<file path="src/rtl/mmio_char_fifo.sv">
// MMIO character port: decodes CPU stores into a char-data word and a control word,
// buffers characters in a first-word-fall-through FIFO and hands them to the typewriter.
module mmio_char_fifo #(
  parameter logic [31:0] CHAR_ADDR  = 32'h0000_FF00,
  parameter logic [31:0] CTRL_ADDR  = 32'h0000_FF04,
  parameter int          DEPTH_LOG2 = 4
) (
  input  logic                  clk_pix,
  input  logic                  rst,
  input  logic                  mem_write,
  input  logic [31:0]           data_addr,
  input  logic [31:0]           write_data,
  output logic [7:0]            char_data,
  output logic                  char_valid,
  input  logic                  char_ready,
  output logic [DEPTH_LOG2:0]   fifo_count,
  output logic                  overflow,
  output logic                  clear_screen
);

  localparam int DEPTH = 1 << DEPTH_LOG2;
  localparam logic [DEPTH_LOG2:0] FULL_COUNT = (DEPTH_LOG2 + 1)'(DEPTH);

  logic [7:0]            mem_reg [DEPTH];
  logic [DEPTH_LOG2-1:0] rd_ptr_reg, rd_ptr_next;
  logic [DEPTH_LOG2-1:0] wr_ptr_reg, wr_ptr_next;
  logic [DEPTH_LOG2:0]   count_reg, count_next;
  logic                  overflow_reg, overflow_next;
  logic                  clear_reg, clear_next;

  logic char_hit, ctrl_hit;
  logic empty, full;
  logic pop, push_ok, flush;
  logic unused_bits;

  // Byte offset and the upper data bits carry no meaning for either register.
  assign unused_bits = ^{data_addr[1:0], write_data[31:8]};

  assign char_hit = mem_write && (data_addr[31:2] == CHAR_ADDR[31:2]);
  assign ctrl_hit = mem_write && (data_addr[31:2] == CTRL_ADDR[31:2]);

  assign empty   = (count_reg == '0);
  assign full    = (count_reg == FULL_COUNT);
  assign pop     = !empty && char_ready;
  // When full, a same-cycle pop frees the slot the push lands in (wr_ptr == rd_ptr).
  assign push_ok = char_hit && (!full || pop);
  assign flush   = ctrl_hit && write_data[0];

  always_comb begin
    rd_ptr_next   = rd_ptr_reg;
    wr_ptr_next   = wr_ptr_reg;
    count_next    = count_reg;
    overflow_next = overflow_reg;
    clear_next    = ctrl_hit && write_data[1];

    if (pop) begin
      rd_ptr_next = rd_ptr_reg + 1'b1;
    end
    if (push_ok) begin
      wr_ptr_next = wr_ptr_reg + 1'b1;
    end
    case ({push_ok, pop})
      2'b10:   count_next = count_reg + 1'b1;
      2'b01:   count_next = count_reg - 1'b1;
      default: count_next = count_reg;
    endcase

    if (char_hit && full && !pop) begin
      overflow_next = 1'b1;
    end
    if (ctrl_hit && write_data[2]) begin
      overflow_next = 1'b0;
    end

    if (flush) begin
      rd_ptr_next = '0;
      wr_ptr_next = '0;
      count_next  = '0;
    end
  end

  always_ff @(posedge clk_pix) begin
    if (rst) begin
      rd_ptr_reg   <= '0;
      wr_ptr_reg   <= '0;
      count_reg    <= '0;
      overflow_reg <= 1'b0;
      clear_reg    <= 1'b0;
    end else begin
      rd_ptr_reg   <= rd_ptr_next;
      wr_ptr_reg   <= wr_ptr_next;
      count_reg    <= count_next;
      overflow_reg <= overflow_next;
      clear_reg    <= clear_next;
    end
  end

  // Storage needs no reset: pointers and count define which entries are live.
  always_ff @(posedge clk_pix) begin
    if (push_ok) begin
      mem_reg[wr_ptr_reg] <= write_data[7:0];
    end
  end

  assign char_valid   = !empty;
  assign char_data    = empty ? 8'h00 : mem_reg[rd_ptr_reg];
  assign fifo_count   = count_reg;
  assign overflow     = overflow_reg;
  assign clear_screen = clear_reg;

endmodule
</file>
<file path="config.mk">
export PLATFORM = asap7
export DESIGN_NAME = mmio_char_fifo
export DESIGN_NICKNAME = d
export VERILOG_FILES = /design/src/rtl/mmio_char_fifo.sv
export SDC_FILE = /design/constraint.sdc
export NUM_CORES = 1
export LEC_CHECK = 0
export BUFFER_PORTS_ARGS = -buffer_cell BUFx2_ASAP7_75t_R
export CORE_ASPECT_RATIO = 2
export CORE_UTILIZATION = 30
export CORNER = BC
export CTS_CLUSTER_DIAMETER = 50
export DETAILED_ROUTE_END_ITERATION = 6
export GPL_ROUTABILITY_DRIVEN = 0
export PLACE_DENSITY = 0.57
export SLEW_MARGIN = 5
export SYNTH_ARGS = -nofsm -noshare
export SYNTH_HDL_FRONTEND = slang
export SYNTH_SLANG_ARGS = --single-unit
</file>
<file path="constraint.sdc">
# times in ps, capacitances in fF
create_clock -name clk_pix -period 562 [get_ports clk_pix]
set_clock_uncertainty 15 [all_clocks]
set_input_delay 168.6 -clock clk_pix [delete_from_list [all_inputs] [get_ports clk_pix]]
set_output_delay 168.6 -clock clk_pix [all_outputs]
set_load 0.5 [all_outputs]
</file>
<file path="asap7_excerpts/config.mk">
# From asap7/config.mk (excerpt)
# A value set with ?= is a default, which the design's own settings replace.
export DONT_USE_CELLS          = *x1p*_ASAP7* *xp*_ASAP7*
export DONT_USE_CELLS          += SDF* ICG*
export IO_PLACER_H             ?= M4
export IO_PLACER_V             ?= M5
export MIN_ROUTING_LAYER       ?= M2
export MIN_CLK_ROUTING_LAYER   ?= M4
export MAX_ROUTING_LAYER       ?= M7
</file>
<file path="asap7_excerpts/tech.lef">
# From asap7/lef/asap7_tech_1x_201209.lef (excerpt)
LAYER M1
  TYPE ROUTING ;
  DIRECTION VERTICAL ;
  PITCH 0.036 ;
  WIDTH 0.018 ;
END M1
LAYER M2
  TYPE ROUTING ;
  DIRECTION HORIZONTAL ;
  WIDTH 0.018 ;
  PITCH 0.045 0.036 ;
END M2
LAYER M3
  TYPE ROUTING ;
  DIRECTION VERTICAL ;
  PITCH 0.036 ;
  WIDTH 0.018 ;
END M3
LAYER M4
  TYPE ROUTING ;
  DIRECTION HORIZONTAL ;
  PITCH 0.048 ;
  WIDTH 0.024 ;
END M4
LAYER M5
  TYPE ROUTING ;
  DIRECTION VERTICAL ;
  PITCH 0.048 ;
  WIDTH 0.024 ;
END M5
LAYER M6
  TYPE ROUTING ;
  DIRECTION HORIZONTAL ;
  PITCH 0.064 ;
  WIDTH 0.032 ;
END M6
LAYER M7
  TYPE ROUTING ;
  DIRECTION VERTICAL ;
  PITCH 0.064 ;
  WIDTH 0.032 ;
  TYPE ROUTING ;
  DIRECTION VERTICAL ;
END M7
# From asap7/lef/asap7sc7p5t_28_R_1x_220121a.lef (excerpt)
SITE asap7sc7p5t
  CLASS CORE ;
  SIZE 0.054 BY 0.270 ;
END asap7sc7p5t
</file>
<file path="asap7_excerpts/setRC.tcl">
# From asap7/setRC.tcl (excerpt)
# Resistance in kohm and capacitance in fF, per um of wire. Final timing uses extracted values instead.
set_layer_rc -layer M2 -resistance 4.62311E-02 -capacitance 1.84542E-01
set_layer_rc -layer M3 -resistance 3.63251E-02 -capacitance 1.53955E-01
set_layer_rc -layer M4 -resistance 2.03083E-02 -capacitance 1.89434E-01
set_layer_rc -layer M5 -resistance 1.93005E-02 -capacitance 1.71593E-01
set_layer_rc -layer M6 -resistance 1.18619E-02 -capacitance 1.76146E-01
set_layer_rc -layer M7 -resistance 1.25311E-02 -capacitance 1.47030E-01
set_wire_rc -signal -resistance 3.23151E-02 -capacitance 1.73323E-01
set_wire_rc -clock -resistance 5.13971E-02 -capacitance 1.44549E-01
</file>
<file path="asap7_excerpts/cells.lib">
/* An excerpt, not the whole library; the values are those that the flow read. It holds, for a
   selection of cell families, the type with the most total area after synthesis (run 1). Some cells
   of the worst setup path after synthesis (run 1) are included. Some of that path's arcs have their
   delay table, in full. Of an arc's conditions, only those that set its delay on the path are kept.
   Units and nominal conditions, the same in each file, are given once. Everything else is left out.
   */
/* asap7/lib/NLDM/asap7sc7p5t_AO_RVT_FF_nldm_211120.lib.gz */
library (asap7sc7p5t_AO_RVT_FF_nldm_211120) {
  delay_model : table_lookup;
  capacitive_load_unit (1,ff);
  leakage_power_unit : "1pW";
  time_unit : "1ps";
  voltage_unit : "1V";
  nom_temperature : 0;
  nom_voltage : 0.77;
  operating_conditions (PVT_0P77V_0C) {
    process : 1;
    temperature : 0;
    voltage : 0.77;
  }
  lu_table_template (delay_template_7x7_x1) {
    variable_1 : input_net_transition;
    variable_2 : total_output_net_capacitance;
  }
  cell (AO21x1_ASAP7_75t_R) {
    area : 0.08748;
    pin (Y) {
      direction : output;
      function : "(A1 * A2) + (B)";
      timing () {
        related_pin : "B";
        timing_sense : positive_unate;
        timing_type : combinational;
        when : "(!A1 * A2)";
        cell_fall (delay_template_7x7_x1) {
          index_1 ("5, 10, 20, 40, 80, 160, 320");
          index_2 ("0.72, 1.44, 2.88, 5.76, 11.52, 23.04, 46.08");
          values ( \
            "14.9859, 17.1689, 20.9613, 27.8794, 41.2786, 67.9014, 121.083", \
            "16.1007, 18.2854, 22.0666, 28.9953, 42.4014, 69.0261, 122.209", \
            "18.1893, 20.3957, 24.1997, 31.1317, 44.5267, 71.1549, 124.335", \
            "21.4145, 23.7052, 27.5874, 34.5734, 48.0512, 74.688, 127.859", \
            "26.231, 28.6314, 32.6428, 39.769, 53.2913, 80.0352, 133.199", \
            "33.7709, 36.3984, 40.5847, 47.8101, 61.3779, 88.0961, 141.433", \
            "45.2899, 48.1824, 52.787, 60.49, 74.245, 101.124, 154.347" \
          );
        }
      }
    }
    pin (A1) {
      direction : input;
      capacitance : 0.620008;
      rise_capacitance : 0.620008;
      fall_capacitance : 0.611597;
    }
    pin (A2) {
      direction : input;
      capacitance : 0.634173;
      rise_capacitance : 0.634173;
      fall_capacitance : 0.634001;
    }
    pin (B) {
      direction : input;
      capacitance : 0.634463;
      rise_capacitance : 0.626818;
      fall_capacitance : 0.634463;
    }
  }
}
/* asap7/lib/NLDM/asap7sc7p5t_INVBUF_RVT_FF_nldm_220122.lib.gz */
library (asap7sc7p5t_INVBUF_RVT_FF_nldm_211120) {
  lu_table_template (delay_template_7x7_x1) {
    variable_1 : input_net_transition;
    variable_2 : total_output_net_capacitance;
  }
  cell (INVx1_ASAP7_75t_R) {
    area : 0.04374;
    leakage_power () {
      value : 32.6162;
    }
    pin (Y) {
      direction : output;
      function : "!A";
      timing () {
        related_pin : "A";
        timing_sense : negative_unate;
        timing_type : combinational;
        cell_fall (delay_template_7x7_x1) {
          index_1 ("5, 10, 20, 40, 80, 160, 320");
          index_2 ("0.72, 1.44, 2.88, 5.76, 11.52, 23.04, 46.08");
          values ( \
            "4.69356, 6.37879, 9.72935, 16.3992, 29.7051, 56.2699, 109.458", \
            "5.91043, 7.93671, 11.3697, 17.9746, 31.2557, 57.8164, 110.967", \
            "7.4414, 10.1602, 14.3589, 21.2492, 34.4354, 61.0358, 114.182", \
            "9.35102, 13.0167, 18.6943, 27.2499, 40.9069, 67.4718, 120.526", \
            "11.6061, 16.525, 24.021, 35.6269, 53.035, 80.1167, 133.667", \
            "14.0438, 20.6049, 30.6629, 45.8437, 69.4384, 104.651, 159.314", \
            "15.9662, 24.7547, 38.2493, 58.9832, 90.5531, 137.12, 207.424" \
          );
        }
      }
    }
    pin (A) {
      direction : input;
      capacitance : 0.683716;
      rise_capacitance : 0.683678;
      fall_capacitance : 0.683716;
    }
  }
}
/* asap7/lib/NLDM/asap7sc7p5t_OA_RVT_FF_nldm_211120.lib.gz */
library (asap7sc7p5t_OA_RVT_FF_nldm_211120) {
  cell (OA21x2_ASAP7_75t_R) {
    area : 0.10206;
    leakage_power () {
      value : 118.393;
    }
    pin (Y) {
      direction : output;
      function : "(A1 * B) + (A2 * B)";
    }
    pin (A1) {
      direction : input;
      capacitance : 0.618357;
      rise_capacitance : 0.61012;
      fall_capacitance : 0.618357;
    }
    pin (A2) {
      direction : input;
      capacitance : 0.64849;
      rise_capacitance : 0.64849;
      fall_capacitance : 0.648421;
    }
    pin (B) {
      direction : input;
      capacitance : 0.636321;
      rise_capacitance : 0.636321;
      fall_capacitance : 0.629252;
    }
  }
}
/* asap7/lib/NLDM/asap7sc7p5t_SIMPLE_RVT_FF_nldm_211120.lib.gz */
library (asap7sc7p5t_SIMPLE_RVT_FF_nldm_250407) {
  lu_table_template (delay_template_7x7) {
    variable_1 : input_net_transition;
    variable_2 : total_output_net_capacitance;
  }
  cell (NAND2x1_ASAP7_75t_R) {
    area : 0.08748;
    cell_leakage_power : 73.0228;
    leakage_power () {
      value : 73.0228;
    }
    pin (Y) {
      direction : output;
      function : "(!A) + (!B)";
    }
    pin (A) {
      direction : input;
      capacitance : 1.07898;
      rise_capacitance : 1.07898;
      fall_capacitance : 1.04531;
    }
    pin (B) {
      direction : input;
      capacitance : 1.08055;
      rise_capacitance : 1.07894;
      fall_capacitance : 1.08055;
    }
  }
  cell (OR4x1_ASAP7_75t_R) {
    area : 0.10206;
    pin (Y) {
      direction : output;
      function : "(A) + (B) + (C) + (D)";
      timing () {
        related_pin : "D";
        timing_sense : positive_unate;
        timing_type : combinational;
        cell_fall (delay_template_7x7) {
          index_1 ("5, 10, 20, 40, 80, 160, 320");
          index_2 ("0.72, 1.44, 2.88, 5.76, 11.52, 23.04, 46.08");
          values ( \
            "25.4774, 28.3551, 33.0621, 40.9857, 55.1036, 82.0395, 135.341", \
            "26.2724, 29.148, 33.85, 41.7729, 55.8902, 82.8226, 136.125", \
            "27.7786, 30.6621, 35.3639, 43.2724, 57.4055, 84.3501, 137.654", \
            "30.1552, 33.0999, 37.8695, 45.8455, 59.9948, 86.9274, 140.229", \
            "33.5614, 36.5843, 41.473, 49.6212, 63.9987, 91.0379, 144.367", \
            "39.403, 42.5948, 47.7187, 56.1561, 70.6351, 97.8213, 151.307", \
            "50.4451, 53.9127, 59.4377, 68.282, 83.3181, 110.779, 164.325" \
          );
        }
      }
    }
    pin (A) {
      direction : input;
      capacitance : 0.65693;
      rise_capacitance : 0.65693;
      fall_capacitance : 0.65538;
    }
    pin (B) {
      direction : input;
      capacitance : 0.613645;
      rise_capacitance : 0.602144;
      fall_capacitance : 0.613645;
    }
    pin (C) {
      direction : input;
      capacitance : 0.612334;
      rise_capacitance : 0.599666;
      fall_capacitance : 0.612334;
    }
    pin (D) {
      direction : input;
      capacitance : 0.630443;
      rise_capacitance : 0.61667;
      fall_capacitance : 0.630443;
    }
  }
}
/* asap7/lib/NLDM/asap7sc7p5t_SEQ_RVT_FF_nldm_220123.lib */
library (asap7sc7p5t_SEQ_RVT_FF_nldm_220123) {
  cell (DFFHQNx1_ASAP7_75t_R) {
    area : 0.2916;
    leakage_power () {
      value : 150.698;
    }
    pin (QN) {
      direction : output;
      function : "IQN";
    }
    pin (CLK) {
      direction : input;
      capacitance : 0.52201;
      rise_capacitance : 0.517449;
      fall_capacitance : 0.52201;
    }
    pin (D) {
      direction : input;
      capacitance : 0.62135;
      rise_capacitance : 0.62135;
      fall_capacitance : 0.619256;
    }
    ff (IQN,IQNN) {
      clocked_on : "CLK";
      next_state : "!D";
    }
  }
}
</file>
Word-level counts from Yosys, hierarchy flattened
Memory sizes are Yosys's and may differ from the RTL's. A register that Yosys moved wholly into a read port is not among the register bits.
Index checks and enable logic that the tools add are counted.
Cells by class
  add/sub/neg operators: 4
  multiplexer cells: 6
  eq/ne operators: 5
  reduce and logical (&&, ||, !) cells: 17
Operators with widths (count)
  == test 30 x 14 -> 1 bit, second input constant: 2
  case mux 5 bit (2 select lines): 1
  logical AND 1 bit: 9
  adder 4 x 1 -> 4 bit, second input constant: 2
  2-to-1 mux 4 bit: 2
  2-to-1 mux 8 bit: 1
  adder 5 x 1 -> 5 bit, second input constant: 1
  == test 5 bit, second input constant: 1
  zero test 5 bit: 1
  subtractor 5 x 1 -> 5 bit, second input constant: 1
  OR reduction 2 bit: 2
  zero test 1 bit: 3
  == test 2 x 1 -> 1 bit, second input constant: 1
  == test 2 bit, second input constant: 1
  2-to-1 mux 1 bit: 2
  nonzero test 2 bit: 1
  logical OR 1 bit: 1
Storage, ports and cells
  flip-flop bits (word level): 15
  memories kept: 1
  bits in writable memories: 128
  logic and storage cells: 38
  input bits: 68
  output and inout bits: 16
Memory list
  mem_reg: depth 16, width 8, rd ports 1, clocked after memory_dff 1, write ports 1, RTL line 24  | logic [7:0] mem_reg [DEPTH];

Logic depth before layout (Yosys ltp)
Gate-level depths: netlist (run 1).
  depth in word-level cells: 7
  depth in mapped cells: 13
  mapped depth without buffers: 12

Worst setup path before layout (run 1)
OpenSTA, ideal clock, no wires.
  path kind: input to register
  from: input data_addr[23]
  to: register count_reg[3] (netlist: fifo_count[3])
  data required time: 540.1 ps
  data arrival time: 451.6 ps
  cell stages on the path: 13
  slack: 88.4 ps
  library setup time: 6.9 ps
  path buffers: 1
  path through: OR4x1 OR5x1 OR5x1 BUFx3 NAND2x1 INVx2 FAx1 INVx1 FAx1 INVx1 AO21x1 OA211x2 OA21x2
Between the ends
  cells in the longest elaborated chain, start to end: 5
  elaborated cells between the ends (all ways): 11
  those cells by class: eq/ne: 4; mux: 1; reduce/logical: 6
Ends and longest elaborated chain
  from (decl): RTL line 11  | input logic [31:0] data_addr,
  == test 30 x 14 -> 1 bit: RTL line 39  | assign char_hit = mem_write && (data_addr[31:2] == CHAR_ADDR[31:2]);
  logical AND 1 bit: RTL line 39
  logical AND 1 bit: RTL line 46  | assign push_ok = char_hit && (!full || pop);
  == test 2 x 1 -> 1 bit or == test 2 bit (tied branches): RTL line 62  | case ({push_ok, pop})
  case mux 5 bit (2 select lines) or nonzero test 2 bit (tied branches)
  to (signal assigned): RTL line 92  | count_reg <= count_next;
  to (decl): RTL line 27  | logic [DEPTH_LOG2:0] count_reg, count_next;
Parallel ways exist; a longest one is shown, timed or not.
A chain may end at the register's enable or synchronous reset.

The excerpt's cells in the synthesized netlist (run 1)
Cells by type
  DFFHQNx1: count 147, area of all instances 42.865 µm²
  NAND2x1: count 203, area of all instances 17.758 µm²
  OA21x2: count 144, area of all instances 14.697 µm²
  INVx1: count 85, area of all instances 3.718 µm²
  OR4x1: count 14, area of all instances 1.429 µm²
  AO21x1: count 2, area of all instances 0.175 µm²
  other types (25): count 246, area of all instances 26.667 µm²
  total: count 841, area of all instances 107.309 µm²

Worst setup path after synthesis (run 1), arc by arc
OpenSTA, ideal clock, no wires.
Launch
  path kind: input to register
  arrival at the input port: 168.6 ps
Arcs
  OR4x1: arc D -> Y, edge in and out fall -> fall, input transition 0.0 ps, output load 0.52 fF, cell delay 23.9 ps
  OR5x1: arc D -> Y, edge in and out fall -> fall, input transition 8.9 ps, output load 2.53 fF, cell delay 38.8 ps
  OR5x1: arc B -> Y, edge in and out fall -> fall, input transition 20.9 ps, output load 0.69 fF, cell delay 30.7 ps
  BUFx3: arc A -> Y, edge in and out fall -> fall, input transition 11.2 ps, output load 7.69 fF, cell delay 20.1 ps
  NAND2x1: arc B -> Y, edge in and out fall -> rise, input transition 15.9 ps, output load 6.17 fF, cell delay 24.7 ps
  INVx2: arc A -> Y, edge in and out rise -> fall, input transition 42.3 ps, output load 4.51 fF, cell delay 16.1 ps
  FAx1: arc CI -> CON, edge in and out fall -> rise, input transition 20.1 ps, output load 1.82 fF, cell delay 23.9 ps
  INVx1: arc A -> Y, edge in and out rise -> fall, input transition 37.5 ps, output load 1.65 fF, cell delay 13.5 ps
  FAx1: arc CI -> CON, edge in and out fall -> rise, input transition 16.6 ps, output load 1.88 fF, cell delay 23.1 ps
  INVx1: arc A -> Y, edge in and out rise -> fall, input transition 37.7 ps, output load 1.18 fF, cell delay 11.4 ps
  AO21x1: arc B -> Y, edge in and out fall -> fall, input transition 14.1 ps, output load 0.43 fF, cell delay 16.1 ps
  OA211x2: arc B -> Y, edge in and out fall -> fall, input transition 6.0 ps, output load 0.62 fF, cell delay 24.2 ps
  OA21x2: arc A1 -> Y, edge in and out fall -> fall, input transition 9.2 ps, output load 0.62 fF, cell delay 16.5 ps
At the end point
  data arrival time: 451.6 ps
  data required time: 540.1 ps
  slack: 88.4 ps

==> out/results.tsv, run 1 <==
metric	value	unit
Hold Buf Count CTS	0	
Die W	15.4	µm
leak pwr	82.5	nW
worst skew pair latency	59	ps
overall routed net length	2100	µm
cell breakdown of the critical path	BUFx3, OA211x2, OR3x1, AND3x1, OA21x2, BUFx2	
Worst R2R Start	fifo_count[2]	
DIE AREA	442	µm²
Syn Nets	911	
most frequent cells in the layout	NAND2x1, DFFHQNx1, OA21x2	
most common cell after layout, fill and taps aside	NAND2x1	
Sw Share	26.2	%
Vias/cell	6.39	
grt ovf	0	
placed cells	1027	
Worst Reg-to-Reg Cells	12	
Sink Count	147	
post-synth top area cell	DFFHQNx1	
Yosys reg bits	147	
Crit path buffers/inverters	2	
Syn Area/Cell	0.128	µm²
largest net degree at the start of global routing	43	
DR pass1 iterations	4	
Tcrit/Tclk final	88.8	%
total track usage	5.99	%
combinational share of power	27.1	%
Area Growth Syn to Fin	9.73	%
Chip Height	28.7	µm
peak fanout along the critical path	42	
vias	6767	
hold endpoint	mem_reg[3][5]	
I/O pins	84	
Tightest Pin Transition	154	ps
Largest delay share family, worst path	flip-flops	
Final ANT Viol Nets	0	
layout cell share with drive strength beyond 1	37.9	%
max reg flops	128	
min Tclk post-route	499	ps
CTS Buffer Depth	2	
Yosys top cell area share	39.9	%
CP required	378	ps
Hold Vio Cnt, Final	0	
internal power	1.01	mW
core area	353	µm²
net load switching power	0.356	mW
CP max-delay cell	DFFHQNx3	
Area contributors post-synth	DFFHQNx1, NAND2x1, OA21x2, OA211x2, INVx1	
worst reg2reg setup slack	221	ps
number of diodes	0	
Final TNS setup	0	ps
H-Tree Level Count	4	
Hold Path Depth	2	
status	complete, no violations	
number of gates resized after cts	0	
ys flop type	DFFHQNx1	
post-synthesis sequential area ratio	39.9	%
root buffer cell	BUFx8	
port bufs	57	
yosys warns	1	
first-pass GRT wire length	3250	µm
hold path start	mem_reg[3][5]	
Non-Filler Instances	1059	
reg2reg end	fifo_count[3]	
Avg WL per Cell	1.98	µm
CTS tree	built	
Final Max Tran Viols	0	
Reg power frac	31.3	%
min-delay worst type	flop to flop	
CP endpoint kind	primary output	
num rows	98	
Peak VDD IR	0.00382	V
nets	920	
Synth cell types	31	
# fillers	1625	
Clk pwr share	41.6	%
First DRT Iteration DRCs	128	
max incr delay on CP	86	ps
Reg clk slew, reported paths	9	ps
critical path data arrival time	316	ps
max_slew headroom	51.8	%
initial core utilization	30.4	%
Max Cap Violations	0	
dpl hpwl	1420	µm
fmax	2000	MHz
Num CTS Buffers	17	
Power Density	11600	nW/µm²
Mapped Cells	841	
ys async rst share	0	%
RSZ-0062 raised after global routing	false	
critical path class	flop to primary output	
DRC viols	0	
postcts setup bufs	0	
vias in the first global route	6219	
Final setup violation count	0	
startpoint types	flop	
post-synthesis instance area	107	µm²
==> cell families (layout without fill, tap and decap cells) <==
family / Yosys count / in the layout / synth area share (%)
adders and majority gates: 2 / 2 / 0.380
AOI/OAI and AO/OA: 219 / 219 / 21.8
and+or+nand+nor: 311 / 311 / 26.2
xor gates and xnor gates: 3 / 3 / 0.448
buffers and inverters: 159 / 181 / 11.2
DFF: 147 / 147 / 39.9
==> power by group through the flow <==
stage	Combinational, mW	Clock, mW	Sequential (mW)
floorplan	0.292	0	0.432
global placement	0.376	0	0.439
detailed placement	0.376	0	0.439
CTS	0.377	0.573	0.427
global route	0.392	0.585	0.427
finish	0.369	0.567	0.426
==> metrics by stage <==
step | hold WS [ps] | setup slack, ps | power (mW) | utilization, % | cell area (µm²)
6_report | 30.3 | 62.8 | 1.36 | 33.4 | 118
5_1_grt | 31.1 | 50.8 | 1.40 | 33.4 | 118
4_1_cts | 30.4 | 65.7 | 1.38 | 33.4 | 118
3_5_place_dp | 29.8 | 71.7 | 0.815 | 31.1 | 110
3_3_place_gp | 29.9 | 72.9 | 0.815 | 31.1 | 110
2_1_floorplan | 28.8 | 88.4 | 0.724 | - | 107
==> cells in the mapped netlist (all sizes together) (5+ instances only) <==
| cell type | n |
|---|---|
| AND2 | 5 |
| AND3 | 26 |
| BUF | 73 |
| DFFHQN | 147 |
| INV | 86 |
| NAND2 | 203 |
| OA21 | 144 |
| OA211 | 66 |
| OR2 | 6 |
| OR3 | 41 |
| OR4 | 16 |
| OR5 | 8 |
==> area by class of cell <==
cell class | instances | area (µm²) | share of cell area (%)
timing repair buffer | 63 | 4.80 | 4.07
multi-input combinational | 535 | 52.4 | 44.5
sequential | 147 | 42.9 | 36.4
inverter | 86 | 3.78 | 3.21
clock inverter | 6 | 0.773 | 0.656
clock buffer | 26 | 7.35 | 6.24
tap | 196 | 5.72 | 4.85
==> routing by layer <==
layer | vias up | GRT usage [%] | routed length, µm
M1 | 2806 | - | -
M2 | 3728 | 12.2 | 796
M3 | 211 | 13.4 | 1160
M4 | 22 | 1.71 | 114
M5 | 0 | 1.61 | 34
M6 | 0 | 0 | 0
M7 | - | 0 | 0
==> worst max path at each step <==
| stage | to | cells after the start | startpoint |
|---|---|---|---|
| after floorplan | fifo_count[3] | 13 | data_addr[23] |
| after global placement | fifo_count[3] | 13 | data_addr[23] |
| after detailed placement | fifo_count[3] | 13 | data_addr[23] |
| after CTS | char_data[0] | 7 | flop |
| after global routing | char_data[0] | 7 | flop |
| final | char_data[2] | 6 | flop |
==> worst min-delay path, cell delays in order (launching register included) <==
cell,delay [ps]
DFFHQNx1,38
NAND2x1,7
OA21x2,11
Power figures use the tool's default switching activity.
==> run 2, diff against run 1 <==
--- a/config.mk
+++ b/config.mk
@@ -5,6 +5,7 @@
 export SDC_FILE = /design/constraint.sdc
 export NUM_CORES = 1
 export LEC_CHECK = 0
+export ABC_AREA = 1
 export BUFFER_PORTS_ARGS = -buffer_cell BUFx2_ASAP7_75t_R
 export CORE_ASPECT_RATIO = 2
 export CORE_UTILIZATION = 30
==> out/results.tsv, run 2 <==
metric	value	unit	change
num rows	103		+5.1%
Sink Count	147		unchanged
Chip Height	30.0	µm	+4.3%
yosys warns	1		unchanged
most frequent cells in the layout	OAI21x1, AO21x1, INVx1		
GRT busiest layer	M3		
wl on M2	938	µm	+18%
Final TNS setup	0	ps	unchanged
cell breakdown of the critical path	INVx2, BUFx6f, AO21x1, AO21x1, AO21x1, AO21x1, AOI21x1, BUFx2		
Tightest Pin Transition	190	ps	+35.4 ps
M3 Track Usage GR	16.1	%	+2.7 points
worst reg2reg setup slack	244	ps	+23 ps
post-synth top area cell	DFFHQNx1		
ys async rst share	0	%	unchanged
peak fanout along the critical path	37		-12%
Final setup violation count	0		unchanged
critical path data arrival time	303	ps	-13 ps
number of diodes	0		unchanged
Area contributors post-synth	DFFHQNx1, OAI21x1, AO21x1, INVx1, NOR2x1		
Reg clk slew, reported paths	10	ps	about the same
overall routed net length	2640	µm	+25%
Avg WL per Cell	2.18	µm	+9.9%
first-pass GRT wire length	4030	µm	+24%
most used cell, CP	AO21x1		
Crit path depth	8		+2
postcts setup bufs	0		unchanged
crit path to	char_data[3]		
CP max-delay cell	INVx2		
CP endpoint kind	primary output		
Clk pwr share	40.6	%	-1.0 points
# fillers	1847		+14%
ys flop type	DFFHQNx1		
H-Tree Level Count	4		unchanged
port bufs	57		unchanged
dpl hpwl	1890	µm	+34%
largest net degree at the start of global routing	61		+42%
Num CTS Buffers	17		unchanged
min-delay worst type	flop to flop		
fmax	2060	MHz	+2.7%
critical path class	flop to primary output		
Reg power frac	33.1	%	+1.8 points
Tcrit/Tclk final	86.5	%	-2.3 points
CTS Buffer Depth	2		unchanged
placed cells	1178		+15%
post-synthesis instance area	118	µm²	+9.5%
Mapped Cells	969		+15%
Yosys reg bits	147		unchanged
most common cell after layout, fill and taps aside	OAI21x1		
M3 WL post-DR	1510	µm	+30%
Sw Share	30.9	%	+4.7 points
root buffer cell	BUFx8		
leak pwr	81.9	nW	-0.65%
total track usage	6.84	%	+0.85 points
Non-Filler Instances	1209		+14%
DR WL M4	145	µm	+27%
internal power	0.883	mW	-12%
Syn Nets	1039		+14%
M4 Track Usage GR	1.75	%	+0.037 points
final setup margin	75.8	ps	+13.0 ps
net load switching power	0.395	mW	+11%
Vias/cell	6.55		+2.5%
I/O pins	84		unchanged
DR pass1 iterations	4		unchanged
First DRT Iteration DRCs	183		+43%
Peak VDD IR	0.00359	V	-6.1%
Syn Area/Cell	0.121	µm²	-5.0%
hold path start	mem_reg[11][2]		
Hold Buf Count CTS	0		unchanged
combinational share of power	26.3	%	-0.8 points
RSZ-0062 raised after global routing	false		
status	complete, no violations		
grt ovf	0		unchanged
vias	7919		+17%
max reg flops	128		unchanged
Final ANT Viol Nets	0		unchanged
initial core utilization	30.3	%	-0.075 points
core area	387	µm²	+9.8%
Die W	16.0	µm	+4.0%
count leader, synth	OAI21x1		
Area Growth Syn to Fin	11.1	%	
Synth cell types	29		-6.5%
startpoint types	flop		
Post-Place Worst Slack	122	ps	+50.6 ps
Worst Reg-to-Reg Cells	14		+2
M2 Usage GRT	13.3	%	+1.1 points
DRC viols	0		unchanged
reg2reg end	fifo_count[3]		
Crit path buffers/inverters	3		+1
min Tclk post-route	486	ps	-13.0 ps
max_slew headroom	40.8	%	-11 points
Max Cap Violations	0		unchanged
Worst R2R Start	fifo_count[3]		
max incr delay on CP	44	ps	-43 ps
post-synthesis sequential area ratio	36.5	%	-3.5 points
CP required	378	ps	about the same
CTS tree	built		
top post-synthesis cells by count	OAI21x1, AO21x1, INVx1, DFFHQNx1, NOR2x1		
layout cell share with drive strength beyond 1	16.5	%	-21 points
vias in the first global route	7304		+17%
nets	1061		+15%
DIE AREA	480	µm²	+8.5%
Final Max Tran Viols	0		unchanged
Hold Vio Cnt, Final	0		unchanged
Power Density	9790	nW/µm²	-15%
Yosys top cell area share	36.5	%	-3.5 points
number of gates resized after cts	0		unchanged
Largest delay share family, worst path	buffers and inverters		
worst skew pair latency	60	ps	about the same
## run 2: changes by cell type after synthesis, moves of 10 or more
cell     change
AND3x1      -16
AO21x1     +176
AOI21x1     +11
BUFx6f      -12
INVx1       +64
INVx2       +10
NAND2x1    -160
NAND2x2     +14
NOR2x1      +46
OA211x2     -65
OA21x2     -132
OAI21x1    +236
OR3x1       -38
OR4x1       -13
## run 2: power groups by stage
| stage | clock network [mW] | logic, mW | registers [mW] |
|---|---|---|---|
| CTS | 0.522 | 0.339 | 0.424 |
| finish | 0.518 | 0.336 | 0.424 |
| global route | 0.534 | 0.353 | 0.424 |
| global placement | 0 | 0.338 | 0.436 |
| detailed placement | 0 | 0.338 | 0.436 |
| floorplan | 0 | 0.280 | 0.435 |
## run 2: how the worst min path moves through the flow
stage                     slack, ps  cells past startpoint        endpoint
after floorplan                  26                      3  mem_reg[10][2]
after global placement           27                      3  mem_reg[10][2]
after detailed placement         27                      3  mem_reg[11][0]
after CTS                        27                      3  mem_reg[11][0]
after global routing             29                      3  mem_reg[11][2]
final                            27                      3  mem_reg[11][2]
## run 2: logic make-up (layout without fill, tap and decap cells)
logic type               count (synthesis)  count (layout)  synth area share (%)
buffers and inverters                  222             256                  10.3
XOR/XNOR                                 1               1                 0.136
adder cells (fa/ha/maj)                  2               2                 0.347
AO/OA/AOI/OAI                          448             448                  39.9
flip-flops                             147             147                  36.5
AND/OR/NAND/NOR                        149             149                  12.8
## run 2: per-layer routing
layer,share of wire [%],vias up
M4,5.5,29
M6,0,0
M5,1.6,0
M3,57,256
M2,36,4422
M1,-,3212
M7,0,-
## run 2: stage by stage
stage / instance area (µm²) / power (mW) / util (%) / hold slack [ps]
after global placement: 124 / 0.773 / 31.9 / 26.7
after detailed placement: 124 / 0.774 / 31.9 / 27.2
after CTS: 131 / 1.28 / 33.7 / 27.5
after global routing: 131 / 1.31 / 33.7 / 29.3
after floorplan: 118 / 0.714 / - / 26.1
final: 131 / 1.28 / 33.7 / 27.1
## run 2: cell type report
cell class / count / area (µm²) / area share, %
clock buffers: 22 / 6.20 / 4.75
clock inverters: 9 / 0.860 / 0.659
inverters: 162 / 7.35 / 5.63
multi-input cells: 600 / 62.5 / 47.9
flip-flops and latches: 147 / 42.9 / 32.8
well taps: 206 / 6.01 / 4.60
repair buffers: 63 / 4.74 / 3.63
## run 2: worst reg2reg max path: stages, from the launching register on
cell,delay (ps)
DFFHQNx1,48
NAND2x1,12
INVx1,12
AND3x1,21
AO21x1,31
INVx2,16
NAND2x1,16
INVx1,17
FAx1,27
INVx1,17
FAx1,31
OAI21x1,16
OAI21x1,10
AND2x2,17
NOR2x1,8
==> run 3, diff against run 2 <==
--- a/config.mk
+++ b/config.mk
@@ -13,7 +13,7 @@
 export CTS_CLUSTER_DIAMETER = 50
 export DETAILED_ROUTE_END_ITERATION = 6
 export GPL_ROUTABILITY_DRIVEN = 0
-export PLACE_DENSITY = 0.57
+export PLACE_DENSITY = 0.59
 export SLEW_MARGIN = 5
 export SYNTH_ARGS = -nofsm -noshare
 export SYNTH_HDL_FRONTEND = slang
==> constraint.sdc (replaced) <==
# times in ps, capacitances in fF
create_clock -name clk_pix -period 445 [get_ports clk_pix]
set_clock_uncertainty 15 [all_clocks]
set_input_delay 133.5 -clock clk_pix [delete_from_list [all_inputs] [get_ports clk_pix]]
set_output_delay 133.5 -clock clk_pix [all_outputs]
set_load 0.5 [all_outputs]
==> out/results.tsv, run 3 (synthesis gave the netlist of run 2 again) <==
metric	value	unit	change
max incr delay on CP	42	ps	-2 ps
Reg clk slew, reported paths	11	ps	about the same
nets	1070		+0.85%
H-Tree Level Count	4		unchanged
dpl hpwl	1990	µm	+4.9%
grt ovf	0		unchanged
Max Cap Violations	0		unchanged
CP required	297	ps	-82 ps
most frequent cells in the layout	OAI21x1, AO21x1, INVx1		
reg2reg end	fifo_count[3]		
critical path data arrival time	278	ps	-24 ps
DIE AREA	480	µm²	unchanged
Die W	16.0	µm	unchanged
Peak VDD IR	0.00465	V	+30%
first-pass GRT wire length	4090	µm	+1.4%
Avg WL per Cell	2.19	µm	+0.27%
cell breakdown of the critical path	INVx2, BUFx6f, AO21x1, AO21x1, AO21x1, AO21x1, AOI21x1, BUFx2		
Worst Reg-to-Reg Cells	14		unchanged
net load switching power	0.526	mW	+33%
layout cell share with drive strength beyond 1	17.3	%	+0.82 points
Area Growth Syn to Fin	12.7	%	
post-route cell area	132	µm²	+1.4%
largest net degree at the start of global routing	61		unchanged
CP endpoint kind	primary output		
wl on M2	910	µm	-3.0%
Sw Share	32.1	%	+1.2 points
worst skew pair latency	59	ps	about the same
Final TNS setup	0	ps	unchanged
M3 WL post-DR	1550	µm	+3.1%
CP max-delay cell	DFFHQNx1		
internal power	1.11	mW	+26%
Final Max Tran Viols	0		unchanged
root buffer cell	BUFx8		
Largest delay share family, worst path	compound AO/OA/AOI/OAI gates		
fmax	2340	MHz	
Tightest Pin Transition	186	ps	-3.92 ps
most used cell, CP	AO21x1		
CTS Buffer Depth	2		unchanged
Reg power frac	32.6	%	-0.5 points
Chip Height	30.0	µm	unchanged
DP Area	124	µm²	+0.78%
Tcrit/Tclk final	95.9	%	
Crit path depth	8		unchanged
max_slew headroom	42.0	%	+1.2 points
core area	387	µm²	unchanged
First DRT Iteration DRCs	151		-17%
Final setup violation count	0		unchanged
Vias/cell	6.46		-1.4%
postcts setup bufs	0		unchanged
peak fanout along the critical path	29		-22%
Num CTS Buffers	17		unchanged
status	complete, no violations		
I/O pins	84		unchanged
Final ANT Viol Nets	0		unchanged
max reg flops	128		unchanged
num rows	103		unchanged
min-delay worst type	flop to flop		
leak pwr	83.5	nW	+1.9%
Worst R2R Start	fifo_count[3]		
CTS tree	built		
hold path start	rd_ptr_reg[3]		
RSZ-0062 raised after global routing	false		
worst reg2reg setup slack	131	ps	-113 ps
Hold Buf Count CTS	0		unchanged
number of gates resized after cts	0		unchanged
DR WL M4	154	µm	+6.2%
DR pass1 iterations	4		unchanged
Sink Count	147		unchanged
initial core utilization	30.3	%	unchanged
DRC viols	0		unchanged
number of diodes	0		unchanged
Crit path buffers/inverters	3		unchanged
Hold Path Depth	2		-1
Clk pwr share	41.0	%	+0.4 points
vias in the first global route	7476		+2.4%
Hold Vio Cnt, Final	0		unchanged
combinational share of power	26.4	%	about the same
min Tclk post-route	427	ps	
overall routed net length	2660	µm	+1.1%
vias	7872		-0.59%
critical path class	flop to primary output		
most common cell after layout, fill and taps aside	OAI21x1		
startpoint types	flop		
Power Density	12400	nW/µm²	+27%
port bufs	57		unchanged
total track usage	6.89	%	+0.052 points
[run 3: power groups by stage]
stage / Sequential, mW / Clock (mW) / Combinational [mW]
floorplan: 0.549 / 0 / 0.353
global route: 0.535 / 0.692 / 0.454
global placement: 0.550 / 0 / 0.434
finish: 0.535 / 0.673 / 0.433
detailed placement: 0.550 / 0 / 0.435
CTS: 0.535 / 0.678 / 0.436
[run 3: layout make-up]
type                    instances  area, µm²
clock inverters                12       1.98
well taps                     206       6.01
repair buffers                 72       5.70
flip-flops and latches        147       42.9
multi-input cells             600       62.5
clock buffers                  20       5.93
inverters                     162       7.35
fillers                      1865        255
[run 3: stage by stage]
step | worst slack (ps) | util, % | std cells | power (mW) | hold WS, ps
6_report | 18.3 | 34.2 | 1219 | 1.64 | 25.5
5_1_grt | 7.03 | 34.2 | 1219 | 1.68 | 28.7
4_1_cts | 24.1 | 34.2 | 1219 | 1.65 | 27.4
3_5_place_dp | 40.4 | 32.1 | 1187 | 0.985 | 27.1
3_3_place_gp | 42.7 | 32.1 | 1187 | 0.984 | 26.7
2_1_floorplan | 73.0 | - | 969 | 0.902 | 26.1
[run 3: worst register-to-register path, stage delays in order, from the launching register on]
cell and delay [ps]:
DFFHQNx1 48, NAND2x1 12, INVx1 12, AND3x1 21, AO21x1 30, INVx2 16, NAND2x1 17, INVx1 17
FAx1 26, INVx1 17, FAx1 31, OAI21x1 16, OAI21x1 10, AND2x2 17, NOR2x1 8
[run 3: metal layers]
metal  part of all wire [%]  GRT usage [%]  vias up
M5                      1.7           1.80        0
M7                        0              0        -
M2                       34           12.9     4325
M1                        -              -     3232
M3                       58           16.6      286
M6                        0              0        0
M4                      5.8           1.62       29
[run 3: worst max-delay path by stage]
stage	startpoint	endpoint	slack [ps]
floorplan	data_addr[10]	fifo_count[3]	73
global placement	data_addr[8]	fifo_count[3]	43
detailed placement	data_addr[8]	fifo_count[3]	40
CTS	flop	char_data[7]	24
global route	flop	char_data[2]	7
finish	flop	char_data[3]	18
